`src/rtl/cpu_pkg.sv`:
```
// cpu_pkg: shared widths, operand bundle type and index decode helper for operand_issue
package cpu_pkg;
  localparam int DATA_W = 32;
  localparam int NREG = 16;
  localparam int ADDR_W = 4;
  localparam int CTRL_W = 8;
  typedef struct packed {
    logic [DATA_W-1:0] a;
    logic [DATA_W-1:0] b;
    logic [ADDR_W-1:0] rw;
    logic              wr;
    logic [CTRL_W-1:0] ctrl;
  } bundle_t;
  function automatic logic [NREG-1:0] onehot(input logic [ADDR_W-1:0] idx);
    onehot = '0;
    onehot[idx] = 1'b1;
  endfunction
endpackage

```
`src/rtl/reg_scoreboard.sv`:
```
// reg_scoreboard: pending-destination vector and RAW/WAW hazard query (OPERAND_ISSUE_WB_BYPASS_EN lets a same-cycle writeback release its hazard)
module reg_scoreboard
  import cpu_pkg::*;
(
  input  logic              i_clk,
  input  logic              i_rst_n,
  input  logic [ADDR_W-1:0] i_ra,
  input  logic [ADDR_W-1:0] i_rb,
  input  logic [ADDR_W-1:0] i_rw,
  input  logic              i_wr,
  input  logic              i_fire,
  input  logic              i_wb_valid,
  input  logic [ADDR_W-1:0] i_wb_rw,
  output logic              o_hazard
);
  logic [NREG-1:0] r_pending;
  logic [NREG-1:0] w_clr;
  logic [NREG-1:0] w_eff;
  // hazard query against the pending set, optionally with this cycle's writeback already retired
  always_comb begin
    w_clr = i_wb_valid ? onehot(i_wb_rw) : '0;
`ifdef OPERAND_ISSUE_WB_BYPASS_EN
    w_eff = r_pending & ~w_clr;
`else
    w_eff = r_pending;
`endif
    o_hazard = w_eff[i_ra] | w_eff[i_rb] | (i_wr & w_eff[i_rw]);
  end
  // retire writebacks, then mark the issuing destination so a same-index set wins over the clear
  always_ff @(posedge i_clk or negedge i_rst_n)
    if (!i_rst_n) r_pending <= '0;
    else r_pending <= (r_pending & ~w_clr) | ((i_fire && i_wr) ? onehot(i_rw) : '0);
endmodule

```
`src/rtl/operand_issue.sv`:
```
// operand_issue: operand fetch/issue stage with scoreboard stalls and registered bundle (OPERAND_ISSUE_WB_BYPASS_EN forwards wb_data into operands)
module operand_issue
  import cpu_pkg::*;
(
  input  logic              i_clk,
  input  logic              i_rst_n,
  input  logic              i_in_valid,
  output logic              o_in_ready,
  input  logic [ADDR_W-1:0] i_in_ra,
  input  logic [ADDR_W-1:0] i_in_rb,
  input  logic [ADDR_W-1:0] i_in_rw,
  input  logic              i_in_wr,
  input  logic [CTRL_W-1:0] i_in_ctrl,
  output logic [ADDR_W-1:0] o_ra,
  output logic [ADDR_W-1:0] o_rb,
  input  logic [DATA_W-1:0] i_bus_a,
  input  logic [DATA_W-1:0] i_bus_b,
  output logic [ADDR_W-1:0] o_rw,
  output logic [DATA_W-1:0] o_bus_w,
  output logic              o_reg_wr,
  input  logic              i_wb_valid,
  input  logic [ADDR_W-1:0] i_wb_rw,
  input  logic [DATA_W-1:0] i_wb_data,
  output logic              o_out_valid,
  input  logic              i_out_ready,
  output logic [DATA_W-1:0] o_out_a,
  output logic [DATA_W-1:0] o_out_b,
  output logic [ADDR_W-1:0] o_out_rw,
  output logic              o_out_wr,
  output logic [CTRL_W-1:0] o_out_ctrl
);
  logic    w_hazard;
  logic    w_fire;
  bundle_t w_next;
  bundle_t r_out;
  logic    r_out_valid;
  reg_scoreboard u_sb (
    .i_clk      (i_clk),
    .i_rst_n    (i_rst_n),
    .i_ra       (i_in_ra),
    .i_rb       (i_in_rb),
    .i_rw       (i_in_rw),
    .i_wr       (i_in_wr),
    .i_fire     (w_fire),
    .i_wb_valid (i_wb_valid),
    .i_wb_rw    (i_wb_rw),
    .o_hazard   (w_hazard)
  );
  // register file pass-through, handshake and next bundle assembly
  always_comb begin
    o_ra = i_in_ra;
    o_rb = i_in_rb;
    o_rw = i_wb_rw;
    o_bus_w = i_wb_data;
    o_reg_wr = i_wb_valid;
    o_in_ready = (!r_out_valid || i_out_ready) && !w_hazard;
    w_fire = i_in_valid && o_in_ready;
`ifdef OPERAND_ISSUE_WB_BYPASS_EN
    w_next.a = (i_wb_valid && i_wb_rw == i_in_ra) ? i_wb_data : i_bus_a;
    w_next.b = (i_wb_valid && i_wb_rw == i_in_rb) ? i_wb_data : i_bus_b;
`else
    w_next.a = i_bus_a;
    w_next.b = i_bus_b;
`endif
    w_next.rw = i_in_rw;
    w_next.wr = i_in_wr;
    w_next.ctrl = i_in_ctrl;
  end
  // output register loads on fire and empties when execute takes it without a replacement
  always_ff @(posedge i_clk or negedge i_rst_n)
    if (!i_rst_n) begin
      r_out <= '0;
      r_out_valid <= 1'b0;
    end else if (w_fire) begin
      r_out <= w_next;
      r_out_valid <= 1'b1;
    end else if (i_out_ready) r_out_valid <= 1'b0;
  assign o_out_valid = r_out_valid;
  assign o_out_a = r_out.a;
  assign o_out_b = r_out.b;
  assign o_out_rw = r_out.rw;
  assign o_out_wr = r_out.wr;
  assign o_out_ctrl = r_out.ctrl;
endmodule

```
`config.mk`:
```
export PLATFORM = asap7
export DESIGN_NAME = operand_issue
export DESIGN_NICKNAME = d
export VERILOG_FILES = /design/src/rtl/cpu_pkg.sv /design/src/rtl/reg_scoreboard.sv /design/src/rtl/operand_issue.sv
export SDC_FILE = /design/constraint.sdc
export NUM_CORES = 1
export LEC_CHECK = 0
export BUFFER_PORTS_ARGS = -buffer_cell BUFx4_ASAP7_75t_R
export CORE_UTILIZATION = 31
export CORNER = BC
export DETAILED_ROUTE_END_ITERATION = 16
export PLACE_DENSITY = 0.56
export RECOVER_POWER = 25
export REMOVE_ABC_BUFFERS = 1
export SLEW_MARGIN = 20
export SYNTH_ARGS = -nofsm -noshare
export SYNTH_HDL_FRONTEND = slang
export SYNTH_SLANG_ARGS = --single-unit
```
`constraint.sdc`:
```
# times in ps, capacitances in fF
create_clock -name i_clk -period 345 [get_ports i_clk]
set_input_delay 34.5 -clock i_clk [delete_from_list [all_inputs] [get_ports i_clk]]
set_output_delay 34.5 -clock i_clk [all_outputs]
set_load 0.5 [all_outputs]
```
== Yosys cells after proc, flatten, opt, wreduce, memory -nomap -nowiden ==
Cells that the tools add are included.

* Reductions and logical operators: 9
* Equality and inequality tests: 0
* Magnitude comparators: 6
* Multipliers: 0
* Shift operators: 0
* Add/subtract/negate cells: 0
* Mux-type cells: 14
* Div/mod/pow operators: 0
* Bitwise operators: 6

{| class="wikitable"
|+ Operator list
! operator !! number
|-
| 2-to-1 mux 16 bit || 2
|-
| less-than comparator 4 x 5 -> 1 bit, second input constant || 4
|-
| AND 16 bit || 1
|-
| NOT 16 bit || 1
|-
| bitwise OR 16 bit || 1
|-
| binary-select mux 1 bit (select 4 bit) || 3
|-
| demux 1 bit (select 4 bit) || 2
|-
| >= comparator 4 x 1 -> 1 bit, second input constant || 2
|-
| 2-to-1 mux 1 bit || 7
|-
| logical AND 1 bit || 5
|-
| logical NOT 1 bit || 2
|-
| bitwise OR 1 bit || 2
|-
| nonzero test 2 bit || 1
|-
| AND 1 bit || 1
|-
| logical OR 1 bit || 1
|}

* Memories: 0
* Bits in read-only memories: 0
* Word-level logic and storage cells: 42
* Memory bits (writable): 0
* Input bits: 126
* Register bits after elaboration: 94
* Latch bits: 0

== Longest topological paths before layout ==
* Depth after elaboration: 10
* Mapped depth: 11
* Gate-level depth less buffers: 7

== Hierarchy ==
A second synthesis with hierarchy kept.

* Cell total of the unflattened synthesis: 569
* Area, all modules: 74.431 sq um

{| class="wikitable"
|+ Modules (own cells, without submodules)
! module !! area an instance (sq um) !! times used !! cells an instance !! sequential area each (sq um)
|-
| operand_issue || 54.456 || 1 || 397 || 29.568
|-
| reg_scoreboard || 19.975 || 1 || 172 || 6.065
|}

== Worst setup path after synthesis ==
No wires, ideal clock.

* Path type: input port to flip-flop
* Start point: input i_in_ra[0]
* End point: register u_sb.r_pending[6]
* Stages on the path: 10
* Library setup time: 14.8 ps
* Data arrival time: 238.6 ps
* Data required time: 330.2 ps
* Slack: 91.5 ps
* Buffers on the path: 3
* Cells stage by stage: BUFx6f > BUFx6f > NAND2x1 > OA211x2 > OR4x1 > NAND3x1 > AND5x2 > BUFx6f > AND5x2 > AO32x2

* Longest elaborated chain between the ends: 10

{| class="wikitable"
|+ RTL lines
! what !! RTL line !! text
|-
| from (decl) || operand_issue.sv:9 || <nowiki>input logic [ADDR_W-1:0] i_in_ra,</nowiki>
|-
| binary-select mux 1 bit (select 4 bit) || reg_scoreboard.sv:27 || <nowiki>o_hazard = w_eff[i_ra] | w_eff[i_rb] | (i_wr & w_eff[i_rw]);</nowiki>
|-
| 2-to-1 mux 1 bit (implied by the code) || reg_scoreboard.sv:27 ||
|-
| bitwise OR 1 bit (2 in a row) || reg_scoreboard.sv:27 ||
|-
| logical NOT 1 bit || operand_issue.sv:56 || <nowiki>o_in_ready = (!r_out_valid || i_out_ready) && !w_hazard;</nowiki>
|-
| logical AND 1 bit || operand_issue.sv:56 ||
|-
| logical AND 1 bit || operand_issue.sv:57 || <nowiki>w_fire = i_in_valid && o_in_ready;</nowiki>
|-
| logical AND 1 bit || reg_scoreboard.sv:32 || <nowiki>else r_pending <= (r_pending & ~w_clr) | ((i_fire && i_wr) ? onehot(i_rw) : '0);</nowiki>
|-
| 2-to-1 mux 16 bit || reg_scoreboard.sv:32 ||
|-
| bitwise OR 16 bit || reg_scoreboard.sv:32 ||
|-
| to (signal assigned) || reg_scoreboard.sv:32 ||
|-
| to (decl) || reg_scoreboard.sv:16 || <nowiki>logic [NREG-1:0] r_pending;</nowiki>
|}

Every way passes these cells. The select of a mux whose other input is x is not followed.
A chain may end at the register's enable or synchronous reset.

== Final worst setup path ==
* Start point: register u_sb.r_pending[1]
* End point: output o_in_ready

* Longest elaborated chain between the ends: 6
* Elaborated cells on any way between the ends: 11
* Those cells by class: mux: 6; bitwise: 3; reduce/logical: 2

{| class="wikitable"
|+ RTL lines
! what !! RTL line !! text
|-
| binary-select mux 1 bit (select 4 bit) || reg_scoreboard.sv:27 ||
|-
| 2-to-1 mux 1 bit (implied by the code) || reg_scoreboard.sv:27 ||
|-
| bitwise OR 1 bit or AND 1 bit (tied branches) || reg_scoreboard.sv:27 ||
|-
| bitwise OR 1 bit (*) || reg_scoreboard.sv:27 ||
|-
| logical NOT 1 bit (*) || operand_issue.sv:56 ||
|-
| logical AND 1 bit (*) || operand_issue.sv:56 ||
|-
| to (decl) || operand_issue.sv:8 || <nowiki>output logic o_in_ready,</nowiki>
|}

Mark *: on every way between the ends. The rest lies on a longest branch, timed or not. The select of a mux whose other input is x is not followed.

==> impl_metrics.yaml <==
run_status:
  status: "finished with violations"
  violations: "slew limit"
pwr:
  clkPwrFrac_pct: 14.3
  power_frac_comb_pct: 44.0
  p_int_mw: 1.116
  ir_worst_vdd_uv: 3917
  p_sw_share_pct: 30.64
  seq_power_share_pct: 41.6
  power_density_mw_per_mm2: 16810
  switchingPower_uw: 493.2
  cellLeakagePower_nw: 45.42
clock_tree:
  clk_pin_slew_ps: 22
  cts_root_buffer: "BUFx4"
  max-clock-path-buffers: 2
  cts_made_buffers: 9
  insertion_delay_ps: 49
  tritoncts: "built"
  htreeDepth: 3
  cts.sinks: 94
worst_setup_path:
  worstPathRequired_ps: 311
  cp_cell_sequence: "NAND2x1 -> OA211x2 -> OR4x1 -> NAND3x1 -> AND5x2 -> BUFx4"
  startpoint_type: "register"
  critical-path-top-delay-family: "simple AND/OR/NAND/NOR gates"
  arrival_ps: 290
  cp_num_buf_inv: 1
  slowest_stage: "DFFASRHQNx1"
  crit_path_end_kind: "primary output"
  crit_type: "reg -> out"
  cp_max_fo: 20
  cpPeakStageDelay_ps: 61
synthesis:
  synth_area_leaders: "DFFASRHQNx1 49%, AO21x1 10%, AND3x1 10%, BUFx2 6.6%, INVx1 6.3%"
  ys_types: 30
  synth-seq-cells: 94
  yosysWarnings: 1
  netlist_top_cells_count: "106 x INVx1, 94 x DFFASRHQNx1, 87 x AO21x1"
  async_flop_share_pct: 100.0
  synth_cells: 559
  ys_seq_area_share_pct: 48.60
  synth_area_um2: 73.32
  yosysTopAreaCell: "DFFASRHQNx1"
  yosysMostFrequentCell: "INVx1"
  synth_ff_type: "DFFASRHQNx1"
  syn-mean-instance-area_um2: 0.1312
  synth.top_cell.area_share_pct: 48.60
sta:
  setup_viol: 0
  drv_slew: 63
  min_period_over_period_pct: 94.07
  tightest_slew_ps: 332.1
  worst_clock_skew_ps: 3.576
  rsz0062_at_grt: "false"
  hold_viol_final: 0
  fmax_mhz: 3081
  finalWorstSetupSlack_ps: 20.44
  post-route-min-period_ps: 324.6
  tns_ps: 0
  fin_hold_ws_ps: 4.656
  slew_headroom_pct: -3.769
floorplanning:
  die_x_um: 17.38
  boundaryPins: 250
  initial_core_util_pct: 31.62
  coreArea_um2: 231.9
  row_count: 56
  die_h_um: 17.38
  dieArea_um2: 302.0
detailed_routing:
  drt_iter0_markers: 132
  routedWlPerCell_um: 2.187
  vias: 5770
  wl_m2_um: 749
  m4_length_um: 251
  route.m3.wl_um: 787
  drt_drc_violations_left: 0
  vias_per_cell: 6.469
  dr.pass1.iters: 4
  postRouteAntennaNets: 0
  drt-total-wl_um: 1951
layout:
  antenna_cells: 0
  final_core_util_pct: 41.29
  syn2layout_area_growth_pct: 30.56
  fin_nets: 901
  drive_gt1_share_pct: 32.05
hold_path:
  hp-class: "in -> reg"
global_routing:
  grt_pass1_vias: 5473
  globalRouteOverflowTotal: 0
  grt_max_degree: 95
  grt_use_total_pct: 7.649
  grt_pass1_wl_um: 2938
placement:
  place_hpwl_um: 1454
  routabilityCongestion: 0.5374
  port_buffers: 185
  place_ws_ps: 58.41
job:
  drv_cap: 0
-- repair_timing --
action,4_1_cts,5_1_grt
hold endpoints to repair,1,2
resized for setup,0,0
setup buffers,0,0
hold buffers,1,2
-- placed cells by master, fill, tap and decap left out, drive strengths merged, types with 8 or more instances in the layout --
master,n
AND2,9
AND3,84
INV,111
DFFASRHQN,94
BUF,203
TIEHI,94
OA211,23
NAND2,27
AOI21,8
AO21,87
-- layout make-up --
cell class	instances	area [um2]
Multi-Input combinational cell	277	26.65
Tap cell	112	3.266
Inverter	106	4.636
Clock inverter	6	0.7582
Clock buffer	10	0.9914
Sequential cell	94	35.63
Tie cell	94	4.112
Timing Repair Buffer	193	19.68
Fill cell	1167	136.1
-- path summary, 6_finish.rpt --
kind,cells past startpoint,end,from,slack [ps]
min reg2reg,1,o_out_valid$_DFFE_PN0P_,o_out_valid$_DFFE_PN0P_,42
max in group asynchronous,1,o_out_a[26]$_DFFE_PN0P_,i_rst_n,234
max reg2reg,8,o_out_ctrl[0]$_DFFE_PN0P_,u_sb.r_pending[1]$_DFF_PN0_,48
min in group asynchronous,1,o_out_b[6]$_DFFE_PN0P_,i_rst_n,38
min,3,o_out_valid$_DFFE_PN0P_,i_out_ready,5
max,6,o_in_ready,u_sb.r_pending[1]$_DFF_PN0_,20
-- power groups by stage --
stage          registers, mW  logic [mW]  clock network, mW
2_1_floorplan          0.671       0.327                  0
3_3_place_gp           0.681       0.712                  0
5_1_grt                0.679       0.747              0.248
6_report               0.670       0.709              0.230
4_1_cts                0.670       0.717              0.236
3_5_place_dp           0.681       0.713                  0
-- cells by family after synthesis --
group | synth area share (%)
other | 0.05965
buffers and inverters | 14.99
flip-flops | 48.60
AO/OA/AOI/OAI | 18.13
AND/OR/NAND/NOR | 18.21
-- layer usage --
layer  GRT usage (%)  part of all wire, %
M2             17.46                   38
M6             1.597                  2.2
M3             12.55                   40
M7                 0                    0
M5             2.913                  6.1
M4             4.359                   13
-- flip-flops by register name (all words and copies together) (netlist names) --
name and cells:
o_out_ctrl 8, o_out_wr 1, o_out_b 32, o_out_valid 1, o_out_a 32, o_out_rw 4
u_sb.r_pending 16
-- worst reg2reg max path: stages (launching register included) --
cell         delay (ps)
DFFASRHQNx1          61
NAND2x1              10
OA211x2              28
OR4x1                29
NAND3x1              16
AND5x2               55
BUFx6f               37
AO21x1               32
OA21x2               16
-- metrics by stage --
step / instances / total power, mW / instance area, um2
after global routing: 892 / 1.674 / 95.73
after global placement: 873 / 1.393 / 93.79
after floorplan: 571 / 0.9982 / 71.03
after detailed placement: 873 / 1.395 / 93.79
after CTS: 890 / 1.623 / 95.62
final: 892 / 1.610 / 95.73
(Power assumes the default switching activity.)
